==> src/rtl/slave_rx_fifo.sv <==
// Receive-side byte FIFO: accepts bytes from master over valid/ready and presents them first-word-fall-through downstream.
// Optional running checksum of accepted bytes is built when SLAVE_RX_CHECKSUM_EN is defined.
module slave_rx_fifo #(
    parameter int DATA_W = 8,
    parameter int DEPTH  = 4
) (
    input  logic                     clk,
    input  logic                     rst,
    input  logic                     valid,
    input  logic [DATA_W-1:0]        data_in,
    output logic                     ready,
    input  logic                     flush,
    output logic                     out_valid,
    output logic [DATA_W-1:0]        out_data,
    input  logic                     out_ready,
    output logic [$clog2(DEPTH):0]   count,
    output logic [15:0]              checksum
);

    // Handshake: a byte moves on a port in any cycle where its valid and ready are both high at the rising edge.
    localparam int CNT_W = $clog2(DEPTH) + 1;
    localparam int PTR_W = $clog2(DEPTH);
    localparam logic [CNT_W-1:0] FULL_CNT = CNT_W'(DEPTH);

    logic [DATA_W-1:0] r_mem [DEPTH];
    logic [PTR_W-1:0]  r_wr_ptr;
    logic [PTR_W-1:0]  r_rd_ptr;
    logic [CNT_W-1:0]  r_count;
    logic              w_push;
    logic              w_pop;

    assign ready     = (r_count != FULL_CNT);
    assign out_valid = (r_count != '0);
    assign out_data  = out_valid ? r_mem[r_rd_ptr] : '0;
    assign count     = r_count;

    // Flush suppresses both transfers so nothing presented in that cycle survives.
    assign w_push = valid & ready & ~flush;
    assign w_pop  = out_valid & out_ready & ~flush;

    always_ff @(posedge clk) begin
        if (w_push) begin
            r_mem[r_wr_ptr] <= data_in;
        end
    end

    always_ff @(posedge clk or negedge rst) begin
        if (!rst) begin
            r_wr_ptr <= '0;
            r_rd_ptr <= '0;
            r_count  <= '0;
        end else if (flush) begin
            r_wr_ptr <= '0;
            r_rd_ptr <= '0;
            r_count  <= '0;
        end else begin
            if (w_push) begin
                r_wr_ptr <= r_wr_ptr + 1'b1;
            end
            if (w_pop) begin
                r_rd_ptr <= r_rd_ptr + 1'b1;
            end
            if (w_push && !w_pop) begin
                r_count <= r_count + 1'b1;
            end else if (w_pop && !w_push) begin
                r_count <= r_count - 1'b1;
            end
        end
    end

`ifdef SLAVE_RX_CHECKSUM_EN
    logic [15:0] r_checksum;

    always_ff @(posedge clk or negedge rst) begin
        if (!rst) begin
            r_checksum <= '0;
        end else if (flush) begin
            r_checksum <= '0;
        end else if (w_push) begin
            r_checksum <= r_checksum + {8'd0, data_in[7:0]};
        end
    end

    assign checksum = r_checksum;
`else
    assign checksum = 16'd0;
`endif

endmodule

==> config.mk <==
export PLATFORM = ihp-sg13g2
export DESIGN_NAME = slave_rx_fifo
export DESIGN_NICKNAME = d
export VERILOG_FILES = /design/src/rtl/slave_rx_fifo.sv
export SDC_FILE = /design/constraint.sdc
export NUM_CORES = 1
export LEC_CHECK = 0
export BUFFER_PORTS_ARGS = -buffer_cell sg13g2_buf_4
export CORE_MARGIN = 24
export CORE_UTILIZATION = 59
export DETAILED_ROUTE_END_ITERATION = 12
export PLACE_DENSITY = 0.86
export SLEW_MARGIN = 20
export SYNTH_ARGS = -nofsm -noshare
export SYNTH_HDL_FRONTEND = slang
export SYNTH_SLANG_ARGS = --single-unit
==> constraint.sdc <==
create_clock -name clk -period 2.1 [get_ports clk]
set_input_delay 0.105 -clock clk [delete_from_list [all_inputs] [get_ports clk]]
set_output_delay 0.105 -clock clk [all_outputs]
set_load 0.03 [all_outputs]
==> summary.log, run 1 <==
INFO  power_and_ir_drop power_switching=0.346mW
INFO  sta            period_minus_slack=1.39ns
INFO  drt            finalWirelength=6180um
INFO  critical_path  critical_path_peak_fanout=6
INFO  sta            clock-skew-final=0.00730ns
INFO  synth          yosys.area.top_type=dfrbpq_1
INFO  die            placeableCoreArea=0.00588sqmm
INFO  critical_path  reg2reg_to=r_mem[1][0]
INFO  power_and_ir_drop cellPowerDensity=453mW/mm^2
INFO  critical_path  startpoint=r_rd_ptr[0]
INFO  place          place.gp.congestion=0.486
INFO  synth          ys_seq_elements=39
INFO  drt            drc=0
INFO  drt            wl_metal3=2490um
INFO  sta            share_of_the_clock_period_used_by_the_worst_path=66.3%
INFO  critical_path  critPathSlowestCell=dfrbpq_1
INFO  sta            report.final.setup_viol=0
INFO  sta            fanout_violations=0
INFO  place          dp_wirelength=4870um
INFO  die            die_w=126um
INFO  cts            cts.sinks=39
INFO  global_routing grt_antenna_before_repair=0
INFO  critical_path  critical_path_s_top_delay_family=buffers and inverters
INFO  drt            detail_route.iter0.violations=138
INFO  outcome        run_status=completed
INFO  sta            slew_viol_final=0
INFO  global_routing first_global_vias=1380
INFO  power_and_ir_drop leakage_power=131nW
INFO  die            tap-cell-count=0
INFO  sta            normalized_max_slew_margin=88.4%
INFO  drt            post_route_ant_nets=0
INFO  synth          synth_flop_cell=dfrbpq_1
INFO  synth          postSynthAreaPerCell=22.8squm
INFO  synth          yosysMostFrequentCell=dfrbpq_1
INFO  cts            cts_buffers=9
INFO  hold_path      whs_path_depth=2
INFO  sta            clock.fmax=718MHz
INFO  power_and_ir_drop p_int=1.57mW
INFO  cts            post_cts_sizing=0
INFO  final_layout   fraction_of_final_layout_cells_with_drive_strength_greater_than_1=18.8%
INFO  critical_path  worst-endpoint-required=2.00ns
INFO  flow_run       maxCapViolCount=0
INFO  final_layout   final_nets=237
INFO  cts            tritoncts_clock_tree=built
INFO  cts            cts.htree.levels=3
INFO  critical_path  timing_worst_setup_path_type=flip-flop to output port
INFO  synth          synthTopCellsByCount=39 x dfrbpq_1, 32 x mux2_1, 17 x buf_1, 8 x and2_1, 8 x mux4_1
INFO  die            initial_core_util=61.4%
INFO  power_and_ir_drop worst_ir_drop_vdd=6740uV
INFO  cts            clk_transition_reported_paths=0.04ns
INFO  critical_path  critPathCaptureType=output port
INFO  die            design.die.area=0.0159sqmm
INFO  drt            wl_per_cell=27.7um
INFO  cts            cts_buffer_depth=2
INFO  hold_path      min_from=flush
INFO  die            std_cell_rows=20
INFO  place          port_buffers=25
INFO  final_layout   antennaDiodeCount=0
INFO  power_and_ir_drop sw_frac_of_total=18.1%
INFO  synth          netlist_area=0.00361sqmm
INFO  sta            tightestPinTransition=0.290ns
INFO  power_and_ir_drop seq_power_share=67.9%
INFO  synth          synth.lib_cells_used.distinct=32
INFO  final_layout   layout-area-overhead-vs-synth=17.1%
INFO  critical_path  r2r-start=count[0]
INFO  critical_path  critPathArrivalTime=1.29ns
INFO  power_and_ir_drop proportion_of_power_drawn_by_combinational_gates=15.8%
INFO  power_and_ir_drop report.power.total=1.92mW
INFO  cts            cts-root-buf=buf_4
INFO  drt            post_drt_via_cell_ratio=5.77
INFO  critical_path  rrSetupSlack=0.90ns
INFO  critical_path  timing.reg2reg.worst_path_depth=5
INFO  cts            post_cts_hold_buffer_count=0
INFO  critical_path  crit_path_cell_trace=buf_1 -> mux4_1 -> and2_1 -> buf_4
INFO  cts            cts.repair_timing.setup_buffer_count=0
INFO  global_routing track_usage=5.58%
INFO  die            die_height=126um
INFO  drt            route.vias.total=1286
INFO  die            io_pins=42
INFO  global_routing grt_pass1_wl=9570um
INFO  drt            metal2_length=3570um
INFO  critical_path  worstPathBufferInverterCount=2
INFO  synth          synth.area.top_cells=dfrbpq_1 53%, mux2_1 16%, mux4_1 8.4%
INFO  critical_path  critPathLaunchType=flip-flop
INFO  synth          yosysSeqAreaShare=52.9%
INFO  hold_path      hp-class=input pin to flip-flop
INFO  cts            worstSkewPairLatency=0.22ns
INFO  sta            timing.setup.tns=0ns
INFO  sta            hold_viol=0
INFO  global_routing grt_max_degree=9
INFO  global_routing global_route.overflow_total=0
INFO  sta            rsz_0062_raised_after_global_routing=no
INFO  hold_path      min_to=r_wr_ptr[0]
INFO  synth          syn_inst=158
INFO  drt            drt-pass1-iter-count=4
INFO  critical_path  critPathMaxStageDelay=0.31ns
INFO  synth          synth_warn=1
INFO  drt            metal4RoutedLength=120um
INFO  synth          yosysTopAreaCellShare=52.9%
INFO  power_and_ir_drop clkPwrFrac=16.3%
[through the flow]
step | setup WS (ns) | instances | hold WS [ns] | utilization, % | instance area, sq um
after floorplan | 1.01 | 204 | 0.202 | - | 3940
after global placement | 0.965 | 213 | 0.257 | 69.6 | 4090
after detailed placement | 0.915 | 213 | 0.256 | 69.6 | 4090
after CTS | 0.692 | 223 | 0.0136 | 71.9 | 4230
after global routing | 0.631 | 223 | 0.00304 | 71.9 | 4230
final | 0.708 | 223 | 0.0248 | 71.9 | 4230
[logic make-up (layout without fill, tap and decap cells)]
logic type | after synthesis | after routing | synth area share [%]
multiplexers | 40 | 40 | 24.5
flip-flops | 39 | 39 | 52.9
AND/OR/NAND/NOR | 37 | 37 | 10.1
buffers and inverters | 29 | 48 | 8.40
AO/OA/AOI/OAI | 8 | 8 | 2.46
XOR/XNOR | 3 | 3 | 1.21
other | 2 | 48 | 0.402
[worst max path at each step]
stage / depth (start not counted) / end / slack, ns
floorplan: 6 / r_mem[3][0] / 1.01
global placement: 4 / out_data[3] / 0.97
detailed placement: 5 / r_mem[1][0] / 0.91
CTS: 4 / out_data[2] / 0.69
global route: 4 / out_data[2] / 0.63
finish: 4 / out_data[2] / 0.71
[cell type report]
type                    instances  area, sq um
clock inverters                 1         5.44
multi-input cells              88         1380
flip-flops and latches         39         1910
repair buffers                 34          428
clock buffers                   9          131
fillers                       248         1650
inverters                       4         23.6
tie cells                      48          348
[sequential cells by signal, summed over array words and instances, names as in the netlist]
signal	count
r_mem	32
count	3
r_rd_ptr	2
r_wr_ptr	2
[cells in the final DEF, fill, tap and decap left out, types with 2 or more instances in the layout]
| cell | netlist | layout |
|---|---|---|
| and3_1 | 2 | 2 |
| nor2b_1 | 2 | 2 |
| tielo | 1 | 16 |
| buf_4 | 6 | 34 |
| a21oi_2 | 2 | 2 |
| nor4_1 | 5 | 5 |
| tiehi | 1 | 32 |
| o21ai_1 | 2 | 2 |
| nand2_2 | 2 | 2 |
| and2_1 | 8 | 8 |
| mux2_1 | 32 | 32 |
| nor2_1 | 5 | 5 |
| xor2_1 | 2 | 2 |
| mux4_1 | 8 | 8 |
| dfrbpq_1 | 39 | 39 |
| buf_1 | 17 | 9 |
| a21oi_1 | 3 | 3 |
| inv_1 | 3 | 4 |
| nand2_1 | 3 | 3 |
| nand2b_1 | 2 | 2 |
| nand4_1 | 2 | 2 |
[power groups by stage]
stage	logic [mW]	registers (mW)	clock network, mW
2_1_floorplan	0.240	1.29	0
3_3_place_gp	0.291	1.31	0
3_5_place_dp	0.300	1.32	0
4_1_cts	0.302	1.31	0.323
5_1_grt	0.328	1.32	0.351
6_report	0.302	1.30	0.313
[layer usage]
metal	up-vias	track usage, %	share of wire, %
Metal1	670	-	-
Metal2	590	15.6	58
Metal3	26	7.73	40
Metal4	0	0	1.9
Metal5	-	0	0
(Power assumes the default switching activity.)
==> run 2: changes to the inputs <==
--- a/config.mk
+++ b/config.mk
@@ -5,11 +5,12 @@
 export SDC_FILE = /design/constraint.sdc
 export NUM_CORES = 1
 export LEC_CHECK = 0
+export ABC_AREA = 1
 export BUFFER_PORTS_ARGS = -buffer_cell sg13g2_buf_4
 export CORE_MARGIN = 24
-export CORE_UTILIZATION = 59
+export CORE_UTILIZATION = 50
 export DETAILED_ROUTE_END_ITERATION = 12
-export PLACE_DENSITY = 0.86
+export PLACE_DENSITY = 0.77
 export SLEW_MARGIN = 20
 export SYNTH_ARGS = -nofsm -noshare
 export SYNTH_HDL_FRONTEND = slang
==> constraint.sdc (replaced) <==
create_clock -name clk -period 1.1 [get_ports clk]
set_input_delay 0.055 -clock clk [delete_from_list [all_inputs] [get_ports clk]]
set_output_delay 0.055 -clock clk [all_outputs]
set_load 0.03 [all_outputs]
==> summary.log, run 2 <==
INFO  global_routing grt_antenna_before_repair=0 [unchanged]
INFO  sta            clock-skew-final=0.00619ns [-0.00110 ns]
INFO  drt            post_drt_via_cell_ratio=5.22 [-9.4%]
INFO  final_layout   layout-area-overhead-vs-synth=25.4%
INFO  sta            clock.fmax=917MHz
INFO  die            io_pins=42 [unchanged]
INFO  synth          synth.lib_cells_used.distinct=21 [-34%]
INFO  sta            rsz_0062_raised_after_global_routing=yes
INFO  outcome        run_status=completed
INFO  drt            wl_per_cell=21.3um [-23%]
INFO  power_and_ir_drop leakage_power=176nW [+34%]
INFO  final_layout   fill_count=395 [+59%]
INFO  die            std_cell_rows=22 [+10%]
INFO  final_layout   multi_input_area=0.00134sqmm [-2.6%]
INFO  place          dpl.cell_count=307 [+44%]
INFO  die            placeableCoreArea=0.00711sqmm [+21%]
INFO  global_routing first_global_vias=1773 [+28%]
INFO  synth          synth_warn=1 [unchanged]
INFO  synth          synth_flop_cell=dfrbpq_1
INFO  flow_run       maxCapViolCount=0 [unchanged]
INFO  final_layout   largest_register=r_mem
INFO  drt            finalWirelength=7110um [+15%]
INFO  sta            fin_worst_hold_slack=0.0380ns [+0.0132 ns]
INFO  synth          synth.area.top_cells=dfrbpq_1 52%, o21ai_1 10%, nand2_1 8.5%
INFO  final_layout   ff_latch_area=0.00192sqmm [+0.38%]
INFO  synth          yosysTopAreaCellShare=52.0% [-0.94 points]
INFO  critical_path  timing_worst_setup_path_type=flip-flop to flip-flop
INFO  place          dp_wirelength=5300um [+8.7%]
INFO  synth          yosys.area.top_type=dfrbpq_1
INFO  synth          synthTopCellsByCount=43 x nand2_1, 42 x o21ai_1, 39 x dfrbpq_1, 25 x inv_1, 18 x a21oi_1
INFO  final_layout   fraction_of_final_layout_cells_with_drive_strength_greater_than_1=20.4% [+1.6 points]
INFO  final_layout   most-common-layout-cells=42 x o21ai_1, 40 x buf_4, 39 x nand2_1
INFO  critical_path  critPathLaunchType=flip-flop
INFO  sta            tightestPinTransition=0.185ns [-0.105 ns]
INFO  synth          netlist_area=0.00367sqmm [+1.8%]
INFO  synth          yosysMostFrequentCell=nand2_1
INFO  sta            normalized_max_slew_margin=92.6% [+4.2 points]
INFO  hold_path      hp-class=input pin to async pin
INFO  critical_path  critPathArrivalTime=1.19ns [-0.10 ns]
INFO  drt            post_route_ant_nets=0 [unchanged]
INFO  global_routing global_route.overflow_total=0 [unchanged]
INFO  sta            fanout_violations=0 [unchanged]
INFO  global_routing grt_max_degree=9 [unchanged]
INFO  final_layout   max_reg_flops=32 [unchanged]
INFO  power_and_ir_drop cellPowerDensity=1180mW/mm^2 [+160%]
INFO  die            design.die.area=0.0179sqmm [+12%]
INFO  sta            hold_viol=0 [unchanged]
INFO  critical_path  critical_path_peak_fanout=8 [+2]
INFO  cts            worstSkewPairLatency=0.23ns [about the same]
INFO  global_routing track_usage=5.57% [about the same]
INFO  critical_path  worst-endpoint-required=1.20ns [-0.80 ns]
INFO  sta            share_of_the_clock_period_used_by_the_worst_path=99.2%
INFO  power_and_ir_drop report.power.total=5.43mW [+180%]
INFO  synth          ys_seq_elements=39 [unchanged]
INFO  cts            cts.htree.levels=3 [unchanged]
INFO  die            die_w=134um [+6.0%]
INFO  sta            report.final.setup_viol=0 [unchanged]
INFO  sta            timing.setup.tns=0ns [unchanged]
INFO  cts            cts_buffers=9 [unchanged]
INFO  die            tap-cell-count=0 [unchanged]
INFO  drt            route.vias.total=1739 [+35%]
INFO  synth          yosysSeqAreaShare=52.0% [-0.94 points]
INFO  cts            cts-root-buf=buf_4
INFO  power_and_ir_drop worst_ir_drop_vdd=6860uV [+1.8%]
INFO  drt            drc=0 [unchanged]
INFO  drt            drt-pass1-iter-count=6 [+2]
INFO  synth          postSynthAreaPerCell=14.9squm [-35%]
INFO  cts            tritoncts_clock_tree=built
INFO  place          port_buffers=25 [unchanged]
INFO  cts            clk_transition_reported_paths=0.04ns [about the same]
INFO  die            die_height=134um [+6.0%]
INFO  cts            cts.sinks=39 [unchanged]
INFO  sta            slew_viol_final=0 [unchanged]
INFO  sta            period_minus_slack=1.09ns
INFO  final_layout   layout.cells.most_common=o21ai_1
INFO  global_routing grt_pass1_wl=11100um [+16%]
INFO  critical_path  critPathCaptureType=flip-flop
INFO  cts            cts_buffer_depth=2 [unchanged]
INFO  synth          syn_inst=247 [+56%]
INFO  drt            detail_route.iter0.violations=123 [-11%]
INFO  die            initial_core_util=51.7% [-9.7 points]
INFO  final_layout   finalNonFillerCells=333 [+49%]
INFO  final_layout   final_nets=341 [+44%]
INFO  final_layout   antennaDiodeCount=0 [unchanged]
INFO  place          place.gp.congestion=0.503 [+3.5%]
## run 2: cell count changes after synthesis, sizes merged, moves of 3 or more
cell | before | now
mux4 | 8 | 0
buf | 25 | 28
and2 | 8 | 0
mux2 | 32 | 0
o21ai | 2 | 42
nand2 | 5 | 47
inv | 4 | 25
a21oi | 5 | 18
nor4 | 5 | 0
nand2b | 2 | 16
nand3 | 1 | 17
## run 2: power breakdown
group | total (mW) | switching (mW) | internal [mW]
sequential | 2.95 | 0.222 | 2.72
combinational | 1.78 | 1.02 | 0.766
clock | 0.702 | 0.338 | 0.364
total | 5.43 | 1.58 | 3.85
## run 2: worst paths after layout
kind                                  start          end  slack, ns  cells after the start
max in group asynchronous               rst  r_wr_ptr[1]       1.04                      1
min in group clk                 data_in[2]  r_mem[0][2]       0.06                      3
worst min-delay path                    rst     count[2]       0.04                      1
worst max-delay path               count[0]  r_mem[3][7]      0.009                      8
worst max register to register     count[0]  r_mem[3][7]      0.009                      8
worst min register to register  r_mem[0][2]  r_mem[0][2]       0.29                      2
## run 2: what timing repair did
| item | in CTS | in global routing |
|---|---|---|
| pin swaps | 1 | 6 |
| setup endpoints to repair | 16 | 42 |
| hold buffers | 1 | 0 |
| setup buffers | 1 | 8 |
| endpoints found under the hold margin | 2 | 0 |
| resized for setup | 10 | 26 |
| gates cloned | 0 | 0 |
## run 2: cells by family after synthesis
family,count (synthesis),synth area share (%)
AOI/OAI and AO/OA,60,14.8
xor gates and xnor gates,1,0.395
buffers and inverters,53,11.6
DFF,39,52.0
other,2,0.395
and+or+nand+nor,92,20.8
## run 2: per-layer routing
metal   wire, um  track usage, %  vias to the layer above
Metal4       171               0                        2
Metal1         -               -                      930
Metal3      3010            8.62                       42
Metal5         3               0                        -
Metal2      3930            14.4                      765
## run 2: critical path, stage by stage, from the launching register on
cell and delay (ns):
dfrbpq_2 0.22, nor2_2 0.06, nand2_2 0.05, nand2_2 0.08, nor2_2 0.14, nand3_1 0.14
buf_2 0.12, buf_8 0.09, o21ai_1 0.07
## run 2: cell type report
type | instances | area share (%)
timing repair buffer | 52 | 14.6
multi-input combinational | 153 | 29.2
inverter | 25 | 3.15
sequential | 39 | 41.6
clock buffer | 15 | 3.78
tie | 48 | 7.56
clock inverter | 1 | 0.118
## run 2: metrics by stage
step | setup slack (ns) | util [%] | cell area (sq um)
after global routing | -0.0728 | 64.9 | 4610
after global placement | 0.0785 | 59.3 | 4220
after CTS | 0.0159 | 62.5 | 4440
final | 0.00922 | 64.9 | 4610
after floorplan | 0.0477 | - | 4020
after detailed placement | 0.0179 | 59.3 | 4220
==> run 3: changes to the inputs <==
--- a/config.mk
+++ b/config.mk
@@ -8,9 +8,9 @@
 export ABC_AREA = 1
 export BUFFER_PORTS_ARGS = -buffer_cell sg13g2_buf_4
 export CORE_MARGIN = 24
-export CORE_UTILIZATION = 50
+export CORE_UTILIZATION = 30
+export CTS_BUF_LIST = sg13g2_buf_8
 export DETAILED_ROUTE_END_ITERATION = 12
-export PLACE_DENSITY = 0.77
 export SLEW_MARGIN = 20
 export SYNTH_ARGS = -nofsm -noshare
 export SYNTH_HDL_FRONTEND = slang
==> summary.log, run 3 (synthesized netlist as in run 2, its figures left out) <==
INFO  outcome        run_status=complete, but fails checks
INFO  outcome        violations_in_the_final_reports=setup timing
INFO  die            placeableCoreArea=0.0117sqmm [+64%]
INFO  global_routing track_usage=3.90% [-1.7 points]
INFO  drt            route.vias.total=1785 [+2.6%]
INFO  die            design.die.area=0.0252sqmm [+41%]
INFO  sta            clock.fmax=895MHz [-2.3%]
INFO  global_routing grt_antenna_before_repair=0 [unchanged]
INFO  power_and_ir_drop worst_ir_drop_vdd=14800uV [+120%]
INFO  power_and_ir_drop leakage_power=456nW [+160%]
INFO  cts            clk_transition_reported_paths=0.03ns [about the same]
INFO  cts            cts.sinks=39 [unchanged]
INFO  final_layout   fill_count=753 [+91%]
INFO  final_layout   layout.cells.most_common=o21ai_1
INFO  critical_path  critPathLaunchType=flip-flop
INFO  sta            rsz_0062_raised_after_global_routing=yes
INFO  sta            fanout_violations=0 [unchanged]
INFO  die            initial_core_util=31.4% [-20 points]
INFO  sta            clock-skew-final=0.00333ns [-0.00286 ns]
INFO  drt            drt-pass1-iter-count=4 [-2]
INFO  place          dp_wirelength=5490um [+3.6%]
INFO  drt            metal2_length=3750um [-4.6%]
INFO  final_layout   largest_register=r_mem
INFO  critical_path  worst-endpoint-required=1.14ns [-0.06 ns]
INFO  cts            tritoncts_clock_tree=built
INFO  die            die_height=159um [+19%]
INFO  place          dpl.cell_count=309 [+0.65%]
INFO  global_routing grt_max_degree=9 [unchanged]
INFO  critical_path  timing_worst_setup_path_type=flip-flop to flip-flop
INFO  final_layout   final_area=0.00471sqmm [+2.2%]
INFO  sta            timing.setup.tns=-0.0178ns [-0.0178 ns]
INFO  sta            slew_viol_final=0 [unchanged]
INFO  final_layout   antennaDiodeCount=0 [unchanged]
INFO  sta            report.final.setup_viol=3 [+3]
INFO  final_layout   most-common-layout-cells=42 x o21ai_1, 40 x nand2_1, 36 x dfrbpq_1
INFO  sta            tightestPinTransition=0.146ns [-0.0395 ns]
INFO  critical_path  critPathCaptureType=flip-flop
INFO  global_routing grt_pass1_wl=11100um [about the same]
INFO  cts            post_cts_hold_buffer_count=0 [-1]
INFO  die            tap-cell-count=0 [unchanged]
INFO  drt            post_drt_via_cell_ratio=5.25 [+0.53%]
INFO  sta            hold_viol=0 [unchanged]
INFO  place          place.gp.congestion=0.533 [+5.9%]
INFO  final_layout   layout-area-overhead-vs-synth=28.2%
INFO  flow_run       maxCapViolCount=0 [unchanged]
INFO  place          port_buffers=25 [unchanged]
INFO  drt            post_route_ant_nets=0 [unchanged]
INFO  global_routing first_global_vias=1812 [+2.2%]
INFO  final_layout   final_nets=348 [+2.1%]
INFO  cts            cts_buffer_depth=2 [unchanged]
INFO  power_and_ir_drop cellPowerDensity=1220mW/mm^2 [+3.7%]
INFO  sta            period_minus_slack=1.12ns [+0.0261 ns]
INFO  final_layout   fraction_of_final_layout_cells_with_drive_strength_greater_than_1=19.7% [-0.71 points]
INFO  drt            wl_metal3=3420um [+14%]
INFO  cts            worstSkewPairLatency=0.17ns [-0.06 ns]
INFO  sta            fin_worst_hold_slack=0.0333ns [-0.00469 ns]
INFO  cts            cts_buffers=9 [unchanged]
INFO  place          placed_area=0.00424sqmm [+0.65%]
INFO  sta            share_of_the_clock_period_used_by_the_worst_path=102% [+2.4 points]
INFO  drt            drc=0 [unchanged]
INFO  cts            cts-root-buf=buf_8
INFO  cts            cts.htree.levels=3 [unchanged]
INFO  power_and_ir_drop report.power.total=5.76mW [+6.0%]
INFO  die            die_w=159um [+19%]
INFO  hold_path      hp-class=input pin to flip-flop
INFO  sta            normalized_max_slew_margin=94.2% [+1.6 points]
INFO  final_layout   max_reg_flops=32 [unchanged]
INFO  critical_path  critical_path_peak_fanout=6 [-2]
INFO  die            io_pins=42 [unchanged]
INFO  final_layout   finalNonFillerCells=340 [+2.1%]
INFO  sta            layout_setup_ws=-0.0169ns [-0.0261 ns]
INFO  drt            metal4RoutedLength=115um [-33%]
INFO  critical_path  critPathArrivalTime=1.15ns [-0.04 ns]
INFO  die            std_cell_rows=28 [+27%]
INFO  drt            finalWirelength=7280um [+2.4%]
INFO  drt            wl_per_cell=21.4um [+0.34%]
INFO  drt            detail_route.iter0.violations=81 [-34%]
INFO  global_routing global_route.overflow_total=0 [unchanged]
run 3: what timing repair did:
item	4_1_cts	5_1_grt
setup buffers	0	15
setup endpoints to repair	3	42
cloned	0	0
pin swaps	0	9
resized for setup	1	25
run 3: power breakdown:
part | internal, mW | total, mW | switching (mW)
registers | 2.73 | 2.93 | 0.200
clock network | 0.620 | 1.02 | 0.404
logic | 0.774 | 1.80 | 1.03
run 3: final timing paths:
| kind | startpoint | endpoint | slack, ns | cells past startpoint |
|---|---|---|---|---|
| min reg2reg | r_mem[2][2] | r_mem[2][2] | 0.29 | 2 |
| max | count[1] | r_mem[2][4] | -0.02 | 8 |
| max in group asynchronous | rst | r_rd_ptr[0] | 0.98 | 1 |
| min in group asynchronous | rst | count[1] | 0.10 | 1 |
| max reg2reg | count[1] | r_mem[2][4] | -0.02 | 8 |
| min | flush | r_rd_ptr[0] | 0.03 | 2 |
run 3: routing by layer:
layer / GRT usage (%) / share of wire [%]
Metal2: 8.82 / 51
Metal3: 6.94 / 47
Metal4: 0 / 1.6
Metal5: 0 / 0
run 3: metrics by stage:
stage               worst slack (ns)  util [%]
floorplan                     0.0477         -
global placement              0.0481      36.3
detailed placement            0.0202      36.3
CTS                          0.00131      38.5
global route                 -0.0968      40.3
finish                       -0.0169      40.3
run 3: layout make-up:
| class | instances | area, sq um | area share, % |
|---|---|---|---|
| Clock buffer | 9 | 212 | 4.51 |
| Clock inverter | 7 | 38.1 | 0.809 |
| Sequential cell | 39 | 1920 | 40.7 |
| Inverter | 25 | 142 | 3.00 |
| Timing Repair Buffer | 59 | 713 | 15.1 |
| Multi-Input combinational cell | 153 | 1340 | 28.5 |
| Tie cell | 48 | 348 | 7.40 |
run 3: worst max-delay path: stages (launching register included):
cell and delay (ns):
dfrbpq_2 0.20, nor2_2 0.07, nand2_2 0.05, nand2_2 0.07
nor2_2 0.14, nand3_1 0.14, buf_2 0.13, buf_8 0.08
o21ai_1 0.10
